**src/rtl/nubus_pkg.sv**
```systemverilog
// nubus_pkg: shared states, status codes and transfer decode helpers for the NuBus slave
package nubus_pkg;
  typedef enum logic [1:0] {IDLE, DATA, BEAT, ACK} state_t;
  localparam logic [1:0] STAT_COMPLETE = 2'b00;
  localparam logic [1:0] STAT_ERROR    = 2'b01;
  localparam logic [1:0] STAT_TIMEOUT  = 2'b10;
  localparam logic [1:0] STAT_RETRY    = 2'b11;
  function automatic logic [3:0] byte_lanes(input logic tm0, input logic [1:0] a);
    return !tm0 ? 4'b0001 << a : a == 2'b10 ? 4'b1100 : a == 2'b11 ? 4'b0011 : 4'b1111;
  endfunction
  function automatic logic [4:0] block_beats(input logic [3:0] code);
    return code == 4'b0001 ? 5'd2 : code == 4'b0011 ? 5'd4 : code == 4'b0111 ? 5'd8 :
           code == 4'b1111 ? 5'd16 : 5'd0;
  endfunction
endpackage

```
**src/rtl/nubus_slave_ctrl_if.sv**
```systemverilog
// nubus_slave_ctrl_if: NuBus pad, memory handshake and slave status signals
interface nubus_slave_ctrl_if #(parameter int LOCAL_WINDOWS = 2);
  logic [3:0] nub_idn;
  logic [31:0] nub_adn;
  logic nub_startn, nub_ackn, nub_tm1n, nub_tm0n;
  logic mem_ready, mem_error;
  logic slv_slave_o, slv_req_o, slv_write_o;
  logic [31:0] slv_addr_o;
  logic [3:0] slv_bytesel_o;
  logic [LOCAL_WINDOWS+1:0] slv_win_o;
  logic slv_beatn_o, slv_ackcyn_o;
  logic [1:0] slv_stat_o;
  modport slave (
    input nub_idn, nub_adn, nub_startn, nub_ackn, nub_tm1n, nub_tm0n, mem_ready, mem_error,
    output slv_slave_o, slv_req_o, slv_write_o, slv_addr_o, slv_bytesel_o, slv_win_o,
    slv_beatn_o, slv_ackcyn_o, slv_stat_o
  );
  modport master (
    output nub_idn, nub_adn, nub_startn, nub_ackn, nub_tm1n, nub_tm0n, mem_ready, mem_error,
    input slv_slave_o, slv_req_o, slv_write_o, slv_addr_o, slv_bytesel_o, slv_win_o,
    slv_beatn_o, slv_ackcyn_o, slv_stat_o
  );
endinterface

```
**src/rtl/nubus_slave_decode.sv**
```systemverilog
// nubus_slave_decode: one-hot window hit, slot over superslot over lowest local window
module nubus_slave_decode #(
  parameter logic [3:0] SLOTS_ADDRESS = 4'hF,
  parameter logic [3:0] SUPERSLOTS_ADDRESS = 4'h9,
  parameter int LOCAL_WINDOWS = 2,
  parameter logic [4*LOCAL_WINDOWS-1:0] LOCAL_START = {4'h0, 4'h6},
  parameter logic [4*LOCAL_WINDOWS-1:0] LOCAL_END = {4'h5, 4'h7}
) (
  input  logic [7:0] top,
  input  logic [3:0] id,
  output logic [LOCAL_WINDOWS+1:0] win
);
  logic std_hit, super_hit;
  assign std_hit = top[7:4] == SLOTS_ADDRESS && top[3:0] == id;
  assign super_hit = top[7:4] >= SUPERSLOTS_ADDRESS && top[7:4] != SLOTS_ADDRESS && top[7:4] == id;
  always_comb begin
    win = '0;
    for (int i = LOCAL_WINDOWS - 1; i >= 0; i--)
      if (top[7:4] >= LOCAL_START[4*(LOCAL_WINDOWS-1-i) +: 4] && top[7:4] <= LOCAL_END[4*(LOCAL_WINDOWS-1-i) +: 4]) begin
        win = '0;
        win[2+i] = 1'b1;
      end
    if (super_hit) win = (LOCAL_WINDOWS+2)'(2'b10);
    if (std_hit) win = (LOCAL_WINDOWS+2)'(2'b01);
  end
endmodule

```
**src/rtl/nubus_slave_ctrl.sv**
```systemverilog
// nubus_slave_ctrl: NuBus slave transfer controller; multi-beat block transfers enabled by NUBUS_SLAVE_BLOCK_EN
module nubus_slave_ctrl
  import nubus_pkg::*;
#(
  parameter logic [3:0] SLOTS_ADDRESS = 4'hF,
  parameter logic [3:0] SUPERSLOTS_ADDRESS = 4'h9,
  parameter int LOCAL_WINDOWS = 2,
  parameter logic [4*LOCAL_WINDOWS-1:0] LOCAL_START = {4'h0, 4'h6},
  parameter logic [4*LOCAL_WINDOWS-1:0] LOCAL_END = {4'h5, 4'h7},
  parameter int TIMEOUT_CYCLES = 255
) (
  input logic nub_clkn,
  input logic reset,
  nubus_slave_ctrl_if.slave bus
);
  localparam int CW = $clog2(TIMEOUT_CYCLES + 1);
  localparam logic [CW-1:0] TO_LAST = CW'(TIMEOUT_CYCLES - 1);
  state_t state_q, state_d;
  logic [31:0] addr_q, addr_d;
  logic [3:0] bsel_q, bsel_d;
  logic [LOCAL_WINDOWS+1:0] win_q, win_d, win_in;
  logic write_q, write_d;
  logic [1:0] stat_q, stat_d;
  logic [CW-1:0] cnt_q, cnt_d;
  logic [31:0] a_in;
  logic [1:0] tm_in;
  logic start;
  assign a_in = ~bus.nub_adn;
  assign tm_in = ~{bus.nub_tm1n, bus.nub_tm0n};
  assign start = state_q == IDLE && !bus.nub_startn && bus.nub_ackn;
`ifdef NUBUS_SLAVE_BLOCK_EN
  logic [4:0] left_q, left_d, beats;
  logic [3:0] mask_q, mask_d;
  logic blk;
  assign beats = block_beats(a_in[5:2]);
  assign blk = tm_in[0] && a_in[1:0] == 2'b01;
`endif
  nubus_slave_decode #(
    .SLOTS_ADDRESS(SLOTS_ADDRESS), .SUPERSLOTS_ADDRESS(SUPERSLOTS_ADDRESS),
    .LOCAL_WINDOWS(LOCAL_WINDOWS), .LOCAL_START(LOCAL_START), .LOCAL_END(LOCAL_END)
  ) u_decode (.top(a_in[31:24]), .id(~bus.nub_idn), .win(win_in));
  always_comb begin
    state_d = state_q;
    addr_d = addr_q;
    bsel_d = bsel_q;
    win_d = win_q;
    write_d = write_q;
    stat_d = stat_q;
    cnt_d = state_q == DATA ? cnt_q + 1'b1 : '0;
`ifdef NUBUS_SLAVE_BLOCK_EN
    left_d = left_q;
    mask_d = mask_q;
`endif
    case (state_q)
      DATA: begin
        if (bus.mem_error) begin
          state_d = ACK;
          stat_d = STAT_ERROR;
        end else if (bus.mem_ready) begin
`ifdef NUBUS_SLAVE_BLOCK_EN
          if (left_q > 5'd1) begin
            state_d = BEAT;
            left_d = left_q - 5'd1;
            addr_d[5:2] = (addr_q[5:2] & ~mask_q) | ((addr_q[5:2] + 4'd1) & mask_q);
          end else begin
            state_d = ACK;
            stat_d = STAT_COMPLETE;
          end
`else
          state_d = ACK;
          stat_d = STAT_COMPLETE;
`endif
        end else if (cnt_q == TO_LAST) begin
          state_d = ACK;
          stat_d = STAT_TIMEOUT;
        end
      end
      BEAT: state_d = DATA;
      ACK: state_d = IDLE;
      default: begin
        if (start && |win_in) begin
          state_d = DATA;
          addr_d = {a_in[31:2], 2'b00};
          bsel_d = byte_lanes(tm_in[0], a_in[1:0]);
          win_d = win_in;
          write_d = tm_in[1];
`ifdef NUBUS_SLAVE_BLOCK_EN
          left_d = 5'd1;
          if (blk) begin
            bsel_d = 4'hF;
            left_d = beats;
            mask_d = beats[3:0] - 4'd1;
            addr_d[5:2] = a_in[5:2] & ~(beats[3:0] - 4'd1);
            if (beats == 5'd0) begin
              state_d = ACK;
              stat_d = STAT_ERROR;
            end
          end
`endif
        end
      end
    endcase
  end
  always_ff @(posedge nub_clkn) begin
    if (reset) begin
      state_q <= IDLE;
      addr_q <= '0;
      bsel_q <= '0;
      win_q <= '0;
      write_q <= 1'b0;
      stat_q <= STAT_COMPLETE;
      cnt_q <= '0;
`ifdef NUBUS_SLAVE_BLOCK_EN
      left_q <= '0;
      mask_q <= '0;
`endif
    end else begin
      state_q <= state_d;
      addr_q <= addr_d;
      bsel_q <= bsel_d;
      win_q <= win_d;
      write_q <= write_d;
      stat_q <= stat_d;
      cnt_q <= cnt_d;
`ifdef NUBUS_SLAVE_BLOCK_EN
      left_q <= left_d;
      mask_q <= mask_d;
`endif
    end
  end
  assign bus.slv_slave_o = state_q != IDLE;
  assign bus.slv_req_o = state_q == DATA;
  assign bus.slv_write_o = write_q;
  assign bus.slv_addr_o = addr_q;
  assign bus.slv_bytesel_o = bsel_q;
  assign bus.slv_win_o = win_q;
  assign bus.slv_ackcyn_o = state_q != ACK;
  assign bus.slv_stat_o = stat_q;
`ifdef NUBUS_SLAVE_BLOCK_EN
  assign bus.slv_beatn_o = state_q != BEAT;
`else
  assign bus.slv_beatn_o = 1'b1;
`endif
endmodule

```
**src/flat_wrapper.sv**
```systemverilog
// flat-port wrapper written by rule: the top's interface ports become plain ports
module nubus_slave_ctrl_flat import nubus_pkg::*;
#(
  parameter logic [3:0] SLOTS_ADDRESS = 4'hF,
  parameter logic [3:0] SUPERSLOTS_ADDRESS = 4'h9,
  parameter int LOCAL_WINDOWS = 2,
  parameter logic [4*LOCAL_WINDOWS-1:0] LOCAL_START = {4'h0, 4'h6},
  parameter logic [4*LOCAL_WINDOWS-1:0] LOCAL_END = {4'h5, 4'h7},
  parameter int TIMEOUT_CYCLES = 255
)
  (nub_clkn, reset, bus_nub_idn, bus_nub_adn, bus_nub_startn, bus_nub_ackn, bus_nub_tm1n, bus_nub_tm0n, bus_mem_ready, bus_mem_error, bus_slv_slave_o, bus_slv_req_o, bus_slv_write_o, bus_slv_addr_o, bus_slv_bytesel_o, bus_slv_win_o, bus_slv_beatn_o, bus_slv_ackcyn_o, bus_slv_stat_o);
  nubus_slave_ctrl_if #(.LOCAL_WINDOWS(LOCAL_WINDOWS)) bus_i ();
  input logic nub_clkn;
  input logic reset;
  input wire logic [$bits(bus_i.nub_idn)-1:0] bus_nub_idn;
  input wire logic [$bits(bus_i.nub_adn)-1:0] bus_nub_adn;
  input wire logic [$bits(bus_i.nub_startn)-1:0] bus_nub_startn;
  input wire logic [$bits(bus_i.nub_ackn)-1:0] bus_nub_ackn;
  input wire logic [$bits(bus_i.nub_tm1n)-1:0] bus_nub_tm1n;
  input wire logic [$bits(bus_i.nub_tm0n)-1:0] bus_nub_tm0n;
  input wire logic [$bits(bus_i.mem_ready)-1:0] bus_mem_ready;
  input wire logic [$bits(bus_i.mem_error)-1:0] bus_mem_error;
  output wire logic [$bits(bus_i.slv_slave_o)-1:0] bus_slv_slave_o;
  output wire logic [$bits(bus_i.slv_req_o)-1:0] bus_slv_req_o;
  output wire logic [$bits(bus_i.slv_write_o)-1:0] bus_slv_write_o;
  output wire logic [$bits(bus_i.slv_addr_o)-1:0] bus_slv_addr_o;
  output wire logic [$bits(bus_i.slv_bytesel_o)-1:0] bus_slv_bytesel_o;
  output wire logic [$bits(bus_i.slv_win_o)-1:0] bus_slv_win_o;
  output wire logic [$bits(bus_i.slv_beatn_o)-1:0] bus_slv_beatn_o;
  output wire logic [$bits(bus_i.slv_ackcyn_o)-1:0] bus_slv_ackcyn_o;
  output wire logic [$bits(bus_i.slv_stat_o)-1:0] bus_slv_stat_o;
  assign bus_i.nub_idn = bus_nub_idn;
  assign bus_i.nub_adn = bus_nub_adn;
  assign bus_i.nub_startn = bus_nub_startn;
  assign bus_i.nub_ackn = bus_nub_ackn;
  assign bus_i.nub_tm1n = bus_nub_tm1n;
  assign bus_i.nub_tm0n = bus_nub_tm0n;
  assign bus_i.mem_ready = bus_mem_ready;
  assign bus_i.mem_error = bus_mem_error;
  assign bus_slv_slave_o = bus_i.slv_slave_o;
  assign bus_slv_req_o = bus_i.slv_req_o;
  assign bus_slv_write_o = bus_i.slv_write_o;
  assign bus_slv_addr_o = bus_i.slv_addr_o;
  assign bus_slv_bytesel_o = bus_i.slv_bytesel_o;
  assign bus_slv_win_o = bus_i.slv_win_o;
  assign bus_slv_beatn_o = bus_i.slv_beatn_o;
  assign bus_slv_ackcyn_o = bus_i.slv_ackcyn_o;
  assign bus_slv_stat_o = bus_i.slv_stat_o;
  nubus_slave_ctrl #(.SLOTS_ADDRESS(SLOTS_ADDRESS), .SUPERSLOTS_ADDRESS(SUPERSLOTS_ADDRESS), .LOCAL_WINDOWS(LOCAL_WINDOWS), .LOCAL_START(LOCAL_START), .LOCAL_END(LOCAL_END), .TIMEOUT_CYCLES(TIMEOUT_CYCLES)) u_core (.nub_clkn(nub_clkn), .reset(reset), .bus(bus_i));
endmodule
```
**config.mk**
```make
export PLATFORM = asap7
export DESIGN_NAME = nubus_slave_ctrl_flat
export DESIGN_NICKNAME = d
export VERILOG_FILES = /design/src/rtl/nubus_pkg.sv /design/src/rtl/nubus_slave_ctrl_if.sv /design/src/rtl/nubus_slave_decode.sv /design/src/rtl/nubus_slave_ctrl.sv /design/src/flat_wrapper.sv
export SDC_FILE = /design/constraint.sdc
export NUM_CORES = 1
export LEC_CHECK = 0
export BUFFER_PORTS_ARGS = -buffer_cell BUFx2_ASAP7_75t_R
export CORE_MARGIN = 1
export CORE_UTILIZATION = 50
export CORNER = TC
export DETAILED_ROUTE_END_ITERATION = 16
export PLACE_DENSITY = 0.83
export SYNTH_ARGS = -nofsm -noshare
export SYNTH_HDL_FRONTEND = slang
export SYNTH_SLANG_ARGS = --single-unit
```
**constraint.sdc**
```tcl
# times in ps, capacitances in fF
create_clock -name nub_clkn -period 650 [get_ports nub_clkn]
set_input_delay 32.5 -clock nub_clkn [delete_from_list [all_inputs] [get_ports nub_clkn]]
set_output_delay 32.5 -clock nub_clkn [all_outputs]
set_load 2 [all_outputs]
```
# Word-level counts from Yosys, hierarchy flattened
# Cells that the tools add are included.
[op_classes]
add_sub_neg = 1
n_lt_le_gt_ge = 4
n_eq_ne = 12
n_shift = 1
mux = 15
bitwise = 5
reduce_logical = 18
[ops]
columns = ["cell", "count"]
rows = [
  ["$not 32->32", 1],
  ["$mux 4", 7],
  ["$mux 2", 7],
  ["$add 8x1->8 const B", 1],
  ["$eq 2x2->1 const B", 4],
  ["$eq 4x4->1", 2],
  ["$eq 8x8->1 const B", 1],
  ["$le 4x3->1 const B", 2],
  ["$logic_and 1x1->1", 7],
  ["$pmux 2 s3", 1],
  ["$reduce_and 2->1", 3],
  ["$eq 4x4->1 const B", 1],
  ["$ge 4x3->1 const B", 1],
  ["$ge 4x4->1 const B", 1],
  ["$ne 4x3->1 const B", 1],
  ["$ne 4x4->1 const B", 1],
  ["$not 4->4", 1],
  ["$reduce_bool 4->1", 1],
  ["$reduce_or 4->1", 1],
  ["$shl 1x2->4 const A", 1],
  ["$reduce_bool 3->1", 1],
  ["$reduce_or 3->1", 1],
  ["$eq 2x1->1 const B", 1],
  ["$logic_not 2->1", 1],
  ["other kinds (6)", 7],
]
[word_totals]
regBits = 51
inputBits = 44
out_inout_bits = 47
elab_cells = 63

# Depth between registers and ports, before layout
# Gate-level depths: netlist of the first run.
[logic_depth]
word_depth = 11
depth_mapped = 7
depth_no_buf = 5

# Hierarchy
# From an unflattened synthesis of the first run, not the netlist that was laid out.
[hier_totals]
hier_cells = 274
area_unflattened_um2 = 33.898
[by_module_without_submodules]
columns = ["mod", "n_inst", "cells_each", "area_per_inst_um2", "seq_area_each_um2"]
rows = [
  ["nubus_slave_ctrl", 1, 256, 31.770, 14.872],
  ["nubus_slave_decode", 1, 18, 2.129, 0.000],
]

# Least setup slack after synthesis of the first run
# No wires, ideal clock.
[synth_timing]
path_type = "register -> register"
start = "register u_core.cnt_q[0]"
end = "register u_core.cnt_q[7]"
setup_time_ps = 18.2
t_arrival_ps = 232.7
required_time_ps = 631.8
setup_slack_ps = 399.0
path_stages_with_launch = 6
path_buffers = 0
synth_period_minus_slack_ps = 251.0
cell_sequence = "DFFHQNx1 > OR4x1 > OR3x1 > OR2x2 > XOR2x2 > AND2x2"
[synth_between]
elab_chain_len = 1
[synth_lines]
columns = ["item", "line", "source"]
rows = [
  ["start: declaration", "nubus_slave_ctrl.sv:24", "logic [CW-1:0] cnt_q, cnt_d;"],
  ["start signal: assignment", "nubus_slave_ctrl.sv:124", "cnt_q <= cnt_d;"],
  ["$add 8x1->8", "nubus_slave_ctrl.sv:49", "cnt_d = state_q == DATA ? cnt_q + 1'b1 : '0;"],
]
# Every way passes these cells.
# A chain may end at the register's enable or synchronous reset.

# Worst setup path in the final report of the first run
[layout_timing]
start = "register u_core.state_q[1]"
end = "register u_core.addr_q[11] (netlist: u_core.bus.slv_addr_o[11])"
[layout_between]
elab_chain_len = 5
elab_cells_between_ends = 10
classes_between = "eq/ne: 3; bitwise: 1; reduce/logical: 6"
[layout_lines]
columns = ["item", "line", "source"]
rows = [
  ["start: declaration", "nubus_slave_ctrl.sv:18", "state_t state_q, state_d;"],
  ["start signal: assignment", "nubus_slave_ctrl.sv:118", "state_q <= state_d;"],
  ["branches (longest 4 deep; another with $reduce_or 3->1)", "n/a", ""],
  ["$reduce_and 2->1 (no source line) *", "n/a", ""],
  ["end signal: assignment", "nubus_slave_ctrl.sv:119", "addr_q <= addr_d;"],
  ["end: declaration", "nubus_slave_ctrl.sv:19", "logic [31:0] addr_q, addr_d;"],
]
# Every way passes the cells marked *.

==> results_tabular.tex, run 1 <==
\begin{tabular}{lr}
\hline
Metric & Value \\
\hline
\multicolumn{2}{l}{\textbf{Setup path}} \\
Type of the setup path with the least slack & register to register \\
Arrival time of the worst setup path & $\sim$450 ps \\
Worst Setup End Kind & register \\
Worst EP required & between 600 and 700 ps \\
Kind of start point of the critical path & register \\
Critical path fanouts, max & 43 \\
\multicolumn{2}{l}{\textbf{Job}} \\
Maximum Capacitance Violations & 0 \\
\multicolumn{2}{l}{\textbf{Clock network}} \\
Root buffer cell & BUFx2\_ASAP7\_75t\_R \\
Clock transition at the register clock pins on the worst setup and hold paths after CTS & approximately 48 ps \\
CTS tree & done \\
Clock network latency to the later pin of the worst-skew pair & 58 ps \\
Post-CTS Setup Bufs & 0 \\
Num CTS Buffers & 5 \\
PostCTS Resize Cnt & 0 \\
Clock sink count & a little over 50 \\
Total number of H-tree levels & 2 \\
Deepest clock path buffer count & 2 \\
\multicolumn{2}{l}{\textbf{Synth}} \\
Synthesized area & between 30 and 40 um2 \\
Largest area contributor in the netlist & DFFHQNx1\_ASAP7\_75t\_R \\
Count of yosys warnings during synthesis & 1 \\
Main synth FF type & DFFHQNx1\_ASAP7\_75t\_R \\
Post-synthesis register bit count & a little over 50 \\
Cells taking the most area after synthesis & DFFHQNx1\_ASAP7\_75t\_R 40\%, AOI211x1\_ASAP7\_75t\_R 15\%, OA211x2\_ASAP7\_75t\_R 12\%, INVx1\_ASAP7\_75t\_R 6.0\%, BUFx2\_ASAP7\_75t\_R 3.7\% \\
Cells after synthesis & 275 \\
Area fraction of the dominant cell type after synthesis & between 30\% and 40\% \\
Share of flip-flops with an asynchronous set or reset after synthesis & 0\% \\
Synthesized area divided by synthesized cell count & $\sim$0.14 um2 \\
Number of distinct library cell variants in the gate-level netlist after synthesis & 28 \\
Most frequent cells after synthesis & 51 x DFFHQNx1\_ASAP7\_75t\_R, 51 x INVx1\_ASAP7\_75t\_R, 38 x OA211x2\_ASAP7\_75t\_R, 32 x AOI211x1\_ASAP7\_75t\_R, 19 x BUFx2\_ASAP7\_75t\_R \\
Share of the yosys chip area belonging to registers & 39.8\% \\
\multicolumn{2}{l}{\textbf{Detailed routing}} \\
Antenna viol nets, final & 0 \\
Total number of vias & $\sim$2.9k \\
DRC errors left & 0 \\
DRC violation total after the first TritonRoute iteration & 93 \\
Total Wirelength & 745 um \\
Length of the first detailed-routing pass in iterations & 3 \\
Via-per-instance ratio & about 6.6 \\
Drt wl/cell & between 1.5 and 2 um \\
\multicolumn{2}{l}{\textbf{Timing}} \\
Final worst path period share & a little over three fifths \\
Hold slack & roughly 2.4 ps \\
Number of hold violations in the final report & 0 \\
Rel. slew slack & between 20\% and 30\% \\
Maximum clock frequency & $\sim$2.5 GHz \\
Final setup skew & 6.91 ps \\
Aggregate negative setup slack & 0 ps \\
Final setup violation count & 0 \\
Final count of pins violating max slew & 0 \\
Transition time of the tightest slew-check pin & $\sim$240 ps \\
Tmin final & roughly 400 ps \\
RSZ-0062 raised after global routing & no \\
\multicolumn{2}{l}{\textbf{Cells and area}} \\
Number of antenna repair diodes & 0 \\
Final Util & around two thirds \\
Fraction of final layout cells with drive strength greater than 1 & between 40 and 50\% \\
\# fillers & 379 \\
Net count reported at finish & roughly 420 \\
Final Cell Area & about 47 um2 \\
Area added between synthesis and finish & 25.0\% \\
\multicolumn{2}{l}{\textbf{GRT}} \\
Overall routing resource usage & 8.17\% \\
Global-route wire length before repair & around 1200 um \\
Number of global-route vias before repair & 2,805 \\
Total grt overflow & 0 \\
Maximum number of pins on one net before global-route repair & 44 \\
\multicolumn{2}{l}{\textbf{Floorplan}} \\
Overall die width & 10.6 um \\
Floorplan row count & 31 \\
Initial Util & 52.0\% \\
Io pins & between 90 and 100 \\
Die Outline Area & approximately 110 um2 \\
Die Y-Extent & about 11 um \\
Total core area & 71.9 um2 \\
\multicolumn{2}{l}{\textbf{Power}} \\
Power per cell area & just under 4000 mW/mm2 \\
LEAKAGE & 40.0 nW \\
Worst VDD drop & $\sim$1400 uV \\
Total power after layout & between 0.15 and 0.2 mW \\
\multicolumn{2}{l}{\textbf{Hold path}} \\
Min-delay worst type & primary input to register \\
\multicolumn{2}{l}{\textbf{Placement}} \\
Buffers added on ports & 87 \\
Detailed Place HPWL & approximately 530 um \\
Global placement routability congestion & 0.515 \\
Standard cell area after detailed placement & about 44 um2 \\
\multicolumn{2}{l}{\textbf{Outcome}} \\
Outcome & completed \\
\hline
\end{tabular}
cell type report:
class / count / area, um2 / area share, %
clock buffer: 6 / 0.569 / 1.22
tie: 3 / 0.131 / 0.281
multi-input combinational: 149 / 18.4 / 39.3
clock inverter: 2 / 0.175 / 0.375
tap: 62 / 1.81 / 3.87
sequential: 51 / 14.9 / 31.8
timing repair buffer: 117 / 8.56 / 18.3
inverter: 51 / 2.23 / 4.78
kinds of logic (layout without fill, tap and decap cells):
group	count (synthesis)	count (layout)	synth area share, %
adders and majority gates	1	1	0.351
AOI/OAI and AO/OA	88	88	32.6
DFF	51	51	39.8
xor gates and xnor gates	8	8	3.43
and+or+nand+nor	52	52	12.8
other	2	3	0.234
buffers and inverters	73	176	10.8
critical path, stage by stage (launching register included):
cell and delay [ps]:
DFFHQNx1_ASAP7_75t_R 77, AND4x1_ASAP7_75t_R 136, OAI21x1_ASAP7_75t_R 71, BUFx3_ASAP7_75t_R 64, AOI211x1_ASAP7_75t_R 24
cells in the final DEF, fill, tap and decap left out:
| cell | n |
|---|---|
| MAJx2_ASAP7_75t_R | 1 |
| OAI21x1_ASAP7_75t_R | 2 |
| OR2x2_ASAP7_75t_R | 5 |
| INVx3_ASAP7_75t_R | 1 |
| INVx5_ASAP7_75t_R | 1 |
| AO22x2_ASAP7_75t_R | 1 |
| NAND2x1_ASAP7_75t_R | 11 |
| XOR2x2_ASAP7_75t_R | 2 |
| AOI21x1_ASAP7_75t_R | 2 |
| AND4x1_ASAP7_75t_R | 4 |
| TIELOx1_ASAP7_75t_R | 2 |
| AOI211x1_ASAP7_75t_R | 32 |
| OR3x1_ASAP7_75t_R | 5 |
| DFFHQNx1_ASAP7_75t_R | 51 |
| AO21x1_ASAP7_75t_R | 9 |
| BUFx3_ASAP7_75t_R | 2 |
| XNOR2x2_ASAP7_75t_R | 6 |
| NAND3x1_ASAP7_75t_R | 1 |
| OA211x2_ASAP7_75t_R | 38 |
| OA21x2_ASAP7_75t_R | 1 |
| NOR2x1_ASAP7_75t_R | 8 |
| AND3x1_ASAP7_75t_R | 9 |
| OR4x1_ASAP7_75t_R | 2 |
| AOI221x1_ASAP7_75t_R | 2 |
| INVx1_ASAP7_75t_R | 51 |
| AND2x4_ASAP7_75t_R | 1 |
| BUFx2_ASAP7_75t_R | 120 |
| AO31x2_ASAP7_75t_R | 1 |
| TIEHIx1_ASAP7_75t_R | 1 |
| BUFx10_ASAP7_75t_R | 1 |
| AND2x2_ASAP7_75t_R | 6 |
final timing paths:
check                                               start                   endpoint  slack (ps)  cells after the start
worst min register to register  u_core.bus.slv_addr_o[20]  u_core.bus.slv_addr_o[20]          57                      1
worst max register to register          u_core.state_q[1]  u_core.bus.slv_addr_o[11]         242                      4
worst max-delay path                    u_core.state_q[1]  u_core.bus.slv_addr_o[11]         242                      4
worst min-delay path                      bus_nub_adn[24]  u_core.bus.slv_addr_o[24]           2                      3
routing by layer:
metal | vias up | track usage, % | routed length [um]
M1 | 1144 | - | -
M3 | 191 | 15.2 | 333
M2 | 1515 | 18.1 | 283
M6 | 0 | 0 | 0
M5 | 0 | 3.26 | 36
M7 | - | 0 | 0
M4 | 43 | 3.46 | 92
power by group:
| part | internal [mW] | switching (mW) | leakage, nW |
|---|---|---|---|
| combinational | 0.0183 | 0.0189 | 27.9 |
| clock | 0.0161 | 0.0307 | 0.853 |
| sequential | 0.0985 | 0.00328 | 11.3 |
state kept, by name, indices dropped and copies added, names as in the netlist:
| signal | count |
|---|---|
| u_core.state_q | 2 |
| u_core.bus.slv_stat_o | 2 |
| u_core.cnt_q | 8 |
| u_core.bus.slv_addr_o | 30 |
| u_core.bus.slv_write_o | 1 |
| u_core.bus.slv_win_o | 4 |
| u_core.bus.slv_bytesel_o | 4 |
repair_timing:
item / in CTS / in global routing
hold buffers: 23 / 5
endpoints found under the hold margin: 24 / 5
setup endpoints to repair: 0 / 0
through the flow:
| stage | instances | setup WS [ps] |
|---|---|---|
| after floorplan | 276 | 399 |
| after global placement | 405 | 265 |
| after detailed placement | 405 | 261 |
| after CTS | 436 | 250 |
| after global routing | 441 | 232 |
| final | 441 | 242 |
Power figures use the tool's default switching activity.
==> run 2, diff against run 1 <==
==> constraint.sdc (replaced) <==
# times in ps, capacitances in fF
create_clock -name nub_clkn -period 424 [get_ports nub_clkn]
set_input_delay 21.2 -clock nub_clkn [delete_from_list [all_inputs] [get_ports nub_clkn]]
set_output_delay 21.2 -clock nub_clkn [all_outputs]
set_load 2 [all_outputs]
==> run 2 against run 1 <==
  * Sequential power grew 53%
  * Register-to-register slack lost 130 ps
  * Via count grew 2.6%
  * Combinational power grew 62%
  * Critical path depth grew 1
  * Global-route usage grew 0.63 points
  * Critical path type unchanged
==> results_tabular.tex, run 2 (synthesized netlist as in run 1, its figures left out) <==
\begin{tabular}{lr}
\hline
Metric & Value \\
\hline
\multicolumn{2}{l}{\textbf{Job}} \\
Maximum Capacitance Violations & 0 \\
\multicolumn{2}{l}{\textbf{Clock network}} \\
Clock sink count & 51 \\
Clock network latency to the later pin of the worst-skew pair & between 50 and 60 ps \\
Root buffer cell & BUFx2\_ASAP7\_75t\_R \\
CTS tree & done \\
Total number of H-tree levels & 2 \\
Clock transition at the register clock pins on the worst setup and hold paths after CTS & approximately 48 ps \\
Deepest clock path buffer count & 2 \\
Num CTS Buffers & 5 \\
\multicolumn{2}{l}{\textbf{Cells and area}} \\
Number of antenna repair diodes & 0 \\
Most common cell after layout, fill and taps aside & BUFx2\_ASAP7\_75t\_R \\
Most frequent cells in the layout & 136 x BUFx2\_ASAP7\_75t\_R, 51 x INVx1\_ASAP7\_75t\_R, 51 x DFFHQNx1\_ASAP7\_75t\_R \\
Area added between synthesis and finish & 29.6\% \\
Fraction of final layout cells with drive strength greater than 1 & 51.8\% \\
Final Cell Area & 48.4 um2 \\
Net count reported at finish & 441 \\
Final Util & between 60\% and 70\% \\
Number of flip-flops under the largest register name & 30 \\
\multicolumn{2}{l}{\textbf{Floorplan}} \\
Die Y-Extent & around 11 um \\
Total core area & slightly above 70 um2 \\
Floorplan row count & 31 \\
Io pins & between 90 and 100 \\
Initial Util & between 50 and 60\% \\
Overall die width & roughly 11 um \\
Die Outline Area & between 100 and 150 um2 \\
\multicolumn{2}{l}{\textbf{Timing}} \\
Aggregate negative setup slack & 0 ps \\
Maximum clock frequency & 3.24 GHz \\
Final setup violation count & 0 \\
Final setup skew & 6.30 ps \\
Number of hold violations in the final report & 0 \\
Transition time of the tightest slew-check pin & approximately 160 ps \\
RSZ-0062 raised after global routing & no \\
Hold slack & slightly below 3 ps \\
Tmin final & approximately 300 ps \\
Final worst path period share & around 73\% \\
Rel. slew slack & between 50\% and 60\% \\
Final count of pins violating max slew & 0 \\
\multicolumn{2}{l}{\textbf{Setup path}} \\
R2r setup slk & between 100 and 150 ps \\
Worst Setup SP & u\_core.state\_q[1] \\
Critical path fanouts, max & 23 \\
Number of cells traversed by the worst register-to-register path & 5 \\
Kind of start point of the critical path & register \\
Worst EP required & approximately 470 ps \\
Worst r2r src & u\_core.state\_q[1] \\
Worst Setup End Kind & register \\
Arrival time of the worst setup path & approximately 350 ps \\
Type of the setup path with the least slack & register to register \\
End of the worst register-to-register path & u\_core.bus.slv\_addr\_o[31] \\
\multicolumn{2}{l}{\textbf{Power}} \\
Worst VDD drop & approximately 2200 uV \\
Switching power of the nets & around 0.081 mW \\
Sequential power share & a little over 50\% \\
LEAKAGE & 42.0 nW \\
Switching share of total power & between 20\% and 30\% \\
Share of power burned in combinational logic & approximately a fifth \\
Total power after layout & 0.307 mW \\
Clock network fraction of total power & roughly 30\% \\
Power per cell area & about 6300 mW/mm2 \\
Int Power & between 0.2 and 0.25 mW \\
\multicolumn{2}{l}{\textbf{Detailed routing}} \\
Via-per-instance ratio & $\sim$6.5 \\
Total Wirelength & approximately 800 um \\
Total number of vias & approximately 3.0k \\
Length of the first detailed-routing pass in iterations & 2 \\
DRC errors left & 0 \\
Antenna viol nets, final & 0 \\
DRC violation total after the first TritonRoute iteration & approximately 110 \\
Drt wl/cell & $\sim$1.7 um \\
\multicolumn{2}{l}{\textbf{Placement}} \\
Detailed Place HPWL & between 500 and 600 um \\
Global placement routability congestion & approximately 0.53 \\
Buffers added on ports & 87 \\
Standard cell area after detailed placement & about 44 um2 \\
\multicolumn{2}{l}{\textbf{GRT}} \\
Overall routing resource usage & a little under 9\% \\
Number of global-route vias before repair & $\sim$2.9k \\
Global-route wire length before repair & about 1300 um \\
Maximum number of pins on one net before global-route repair & between 40 and 50 \\
Total grt overflow & 0 \\
\multicolumn{2}{l}{\textbf{Hold path}} \\
Start point of the worst hold path & bus\_nub\_adn[2] \\
Min-delay worst type & primary input to register \\
Hold EP & u\_core.bus.slv\_addr\_o[2] \\
Worst Hold Depth & 4 \\
\multicolumn{2}{l}{\textbf{Outcome}} \\
Outcome & completed \\
\hline
\end{tabular}
## run 2: cell types whose count changed in the layout (fill, tap and decap cells not counted)
| cell | change |
|---|---|
| BUFx2_ASAP7_75t_R | +16 |
| BUFx3_ASAP7_75t_R | +3 |
| INVx3_ASAP7_75t_R | -1 |
| BUFx24_ASAP7_75t_R | +1 |
| BUFx10_ASAP7_75t_R | -1 |
| BUFx4f_ASAP7_75t_R | +2 |
| INVx5_ASAP7_75t_R | -1 |
## run 2: what timing repair did
item	4_1_cts	5_1_grt
endpoints found under the hold margin	36	10
setup buffers	0	0
hold buffers	34	10
gates resized for setup	0	0
## run 2: worst max path at each step
stage / to / slack (ps) / depth (start not counted)
6_report: u_core.bus.slv_addr_o[31] / 115 / 5
3_5_place_dp: u_core.bus.slv_addr_o[31] / 134 / 5
5_1_grt: u_core.bus.slv_addr_o[31] / 108 / 5
2_1_floorplan: u_core.cnt_q[7] / 173 / 5
4_1_cts: u_core.bus.slv_addr_o[31] / 120 / 5
3_3_place_gp: u_core.bus.slv_bytesel_o[3] / 142 / 7
## run 2: power by group through the flow
stage,logic [mW],registers (mW),clock network (mW)
2_1_floorplan,0.0367,0.162,0
3_3_place_gp,0.0526,0.163,0
3_5_place_dp,0.0531,0.163,0
4_1_cts,0.0586,0.156,0.0903
5_1_grt,0.0634,0.157,0.0951
6_report,0.0601,0.156,0.0904
## run 2: area by class of cell
class / count / area (um2)
tap: 62 / 1.81
fill: 354 / 23.4
sequential: 51 / 14.9
tie: 3 / 0.131
clock buffer: 8 / 1.04
timing repair buffer: 136 / 9.99
multi-input combinational: 149 / 18.4
inverter: 51 / 2.23
## run 2: metrics by stage
stage               instances  setup slack (ps)
finish                    460               115
global route              460               108
CTS                       450               120
global placement          408               142
detailed placement        408               134
floorplan                 276               173
## run 2: worst max-delay path, cell delays in order, from the launching register on
cell	delay [ps]
DFFHQNx1_ASAP7_75t_R	77
AND4x1_ASAP7_75t_R	91
BUFx3_ASAP7_75t_R	54
AND2x2_ASAP7_75t_R	34
AOI21x1_ASAP7_75t_R	12
AOI221x1_ASAP7_75t_R	18
## run 2: routing by layer
metal  vias up  GRT usage, %  routed length (um)
M1        1182             -                   -
M2        1539          19.4                 304
M3         204          17.2                 375
M4          42          3.46                  86
M5           0          2.81                  35
M6           0             0                   0
M7           -             0                   0
==> run 3, diff against run 2 <==
==> constraint.sdc (replaced) <==
# times in ps, capacitances in fF
create_clock -name nub_clkn -period 310 [get_ports nub_clkn]
set_input_delay 15.5 -clock nub_clkn [delete_from_list [all_inputs] [get_ports nub_clkn]]
set_output_delay 15.5 -clock nub_clkn [all_outputs]
set_load 2 [all_outputs]
==> run 3 against run 2 <==
  * Wire length increased by 2.2%
  * Via count is 1.8% higher
  * Setup slack got worse by 74 ps
  * Largest cell class unchanged
  * First-iteration DRC count is 17% higher
  * Sequential share of layout area decreased by 0.78 points
  * Maximum frequency rose by 15%
==> results_tabular.tex, run 3 (synthesized netlist as in run 1, its figures left out) <==
\begin{tabular}{lr}
\hline
Metric & Value \\
\hline
\multicolumn{2}{l}{\textbf{Clock network}} \\
Clock sink count & 51 \\
Root buffer cell & BUFx2\_ASAP7\_75t\_R \\
PostCTS Resize Cnt & 0 \\
Post-CTS Setup Bufs & 0 \\
Deepest clock path buffer count & 2 \\
Num CTS Buffers & 5 \\
Hold Buf Count CTS & between 50 and 60 \\
CTS tree & done \\
Clock network latency to the later pin of the worst-skew pair & around 57 ps \\
Total number of H-tree levels & 2 \\
Clock transition at the register clock pins on the worst setup and hold paths after CTS & about 46 ps \\
\multicolumn{2}{l}{\textbf{Floorplan}} \\
Die Outline Area & between 100 and 150 um2 \\
Io pins & 91 \\
Initial Util & between 50\% and 60\% \\
Die Y-Extent & 10.6 um \\
Overall die width & between 10 and 15 um \\
Floorplan row count & 31 \\
Total core area & a little over 70 um2 \\
\multicolumn{2}{l}{\textbf{Detailed routing}} \\
Length of the first detailed-routing pass in iterations & 4 \\
Antenna viol nets, final & 0 \\
Total Wirelength & around 800 um \\
Via-per-instance ratio & roughly 6.3 \\
Drt wl/cell & 1.70 um \\
DRC errors left & 0 \\
DRC violation total after the first TritonRoute iteration & approximately 130 \\
Total number of vias & $\sim$3.0k \\
\multicolumn{2}{l}{\textbf{Timing}} \\
Aggregate negative setup slack & 0 ps \\
RSZ-0062 raised after global routing & no \\
Final worst path period share & between 80\% and 90\% \\
Final count of pins violating max slew & 0 \\
Final setup violation count & 0 \\
Final setup skew & 6.02 ps \\
Maximum clock frequency & 3.72 GHz \\
Transition time of the tightest slew-check pin & 154 ps \\
Tmin final & 269 ps \\
Number of hold violations in the final report & 0 \\
Rel. slew slack & about half \\
\multicolumn{2}{l}{\textbf{Setup path}} \\
CP max stage delay & slightly below 80 ps \\
Arrival time of the worst setup path & 311 ps \\
End of the worst register-to-register path & u\_core.bus.slv\_addr\_o[9] \\
Cell chain of the critical path & AND4x1 -> OAI21x1 -> BUFx3 -> AOI211x1 \\
Highest-delay cell along the critical path & DFFHQNx1\_ASAP7\_75t\_R \\
Worst Setup End Kind & register \\
Worst Setup EP & u\_core.bus.slv\_addr\_o[9] \\
Worst EP required & 353 ps \\
Type of the setup path with the least slack & register to register \\
Critical path fanouts, max & 23 \\
Kind of start point of the critical path & register \\
Worst r2r src & u\_core.state\_q[1] \\
Number of cells traversed by the worst register-to-register path & 4 \\
Worst Setup SP & u\_core.state\_q[1] \\
R2r setup slk & about 41 ps \\
\multicolumn{2}{l}{\textbf{GRT}} \\
Overall routing resource usage & 9.00\% \\
Number of global-route vias before repair & between 3k and 4k \\
Global-route wire length before repair & around 1300 um \\
Total grt overflow & 0 \\
Maximum number of pins on one net before global-route repair & a little over 40 \\
\multicolumn{2}{l}{\textbf{Job}} \\
Maximum Capacitance Violations & 0 \\
\multicolumn{2}{l}{\textbf{Cells and area}} \\
Most frequent cells in the layout & 156 x BUFx2\_ASAP7\_75t\_R, 51 x INVx1\_ASAP7\_75t\_R, 51 x DFFHQNx1\_ASAP7\_75t\_R \\
Fraction of final layout cells with drive strength greater than 1 & a little over half \\
Number of antenna repair diodes & 0 \\
Finished Layout Cells & $\sim$480 \\
Area added between synthesis and finish & 33.0\% \\
Net count reported at finish & around 460 \\
Most common cell after layout, fill and taps aside & BUFx2\_ASAP7\_75t\_R \\
Number of flip-flops under the largest register name & 30 \\
\multicolumn{2}{l}{\textbf{Outcome}} \\
Outcome & completed \\
\multicolumn{2}{l}{\textbf{Placement}} \\
Global placement routability congestion & 0.512 \\
Detailed Place HPWL & 558 um \\
Cell Count Post-Placement & a little over 400 \\
Buffers added on ports & 87 \\
\multicolumn{2}{l}{\textbf{Power}} \\
Worst VDD drop & between 2000 and 3000 uV \\
LEAKAGE & around 43 nW \\
Power per cell area & just under 8000 mW/mm2 \\
\multicolumn{2}{l}{\textbf{Hold path}} \\
Min-delay worst type & primary input to register \\
\hline
\end{tabular}
run 3: cell count changes in the layout (fill, tap and decap cells not counted), sizes merged:
cell	before	now
BUF	144	165
INV	51	52
run 3: worst max-delay path, delay by kind of cell (launching register included):
family          cells  cell delay [ps]
compound gates      2               48
buf+inv             1               45
flops               1               78
simple gates        1               72
run 3: per-stage QoR:
stage / area, um2 / utilization [%] / total power, mW / hold WS [ps] / setup WS, ps
after global routing: 49.7 / 69.1 / 0.402 / 2.02 / 33.1
after floorplan: 37.4 / - / 0.272 / 19.4 / 59.0
after global placement: 44.4 / 61.8 / 0.295 / 48.4 / 52.1
final: 49.7 / 69.1 / 0.391 / 4.35 / 41.4
after CTS: 49.4 / 68.7 / 0.390 / 0.0395 / 45.3
after detailed placement: 44.4 / 61.8 / 0.296 / 48.6 / 49.5
run 3: cell type report:
type	count	area, um2
fillers	348	22.2
multi-input cells	149	18.4
flip-flops and latches	51	14.9
repair buffers	158	11.6
inverters	51	2.23
well taps	62	1.81
clock buffers	7	0.554
tie cells	3	0.131
clock inverters	1	0.102
run 3: worst min path at each step:
stage / depth (start not counted) / to / from
3_3_place_gp: 2 / u_core.bus.slv_win_o[1] / bus_nub_adn[31]
3_5_place_dp: 2 / u_core.bus.slv_win_o[1] / bus_nub_adn[31]
5_1_grt: 4 / u_core.bus.slv_addr_o[27] / bus_nub_adn[27]
6_report: 4 / u_core.bus.slv_addr_o[27] / bus_nub_adn[27]
4_1_cts: 4 / u_core.bus.slv_addr_o[26] / bus_nub_adn[26]
2_1_floorplan: 1 / u_core.bus.slv_addr_o[31] / bus_nub_adn[31]
run 3: power breakdown:
part           internal (mW)  switching [mW]
combinational         0.0449          0.0424
clock                 0.0277          0.0622
sequential             0.207         0.00686
run 3: metal layers:
layer,GRT usage [%],wire (um)
M5,2.96,34
M4,3.53,87
M6,0,0
M2,19.0,306
M3,18.3,391
M7,0,0
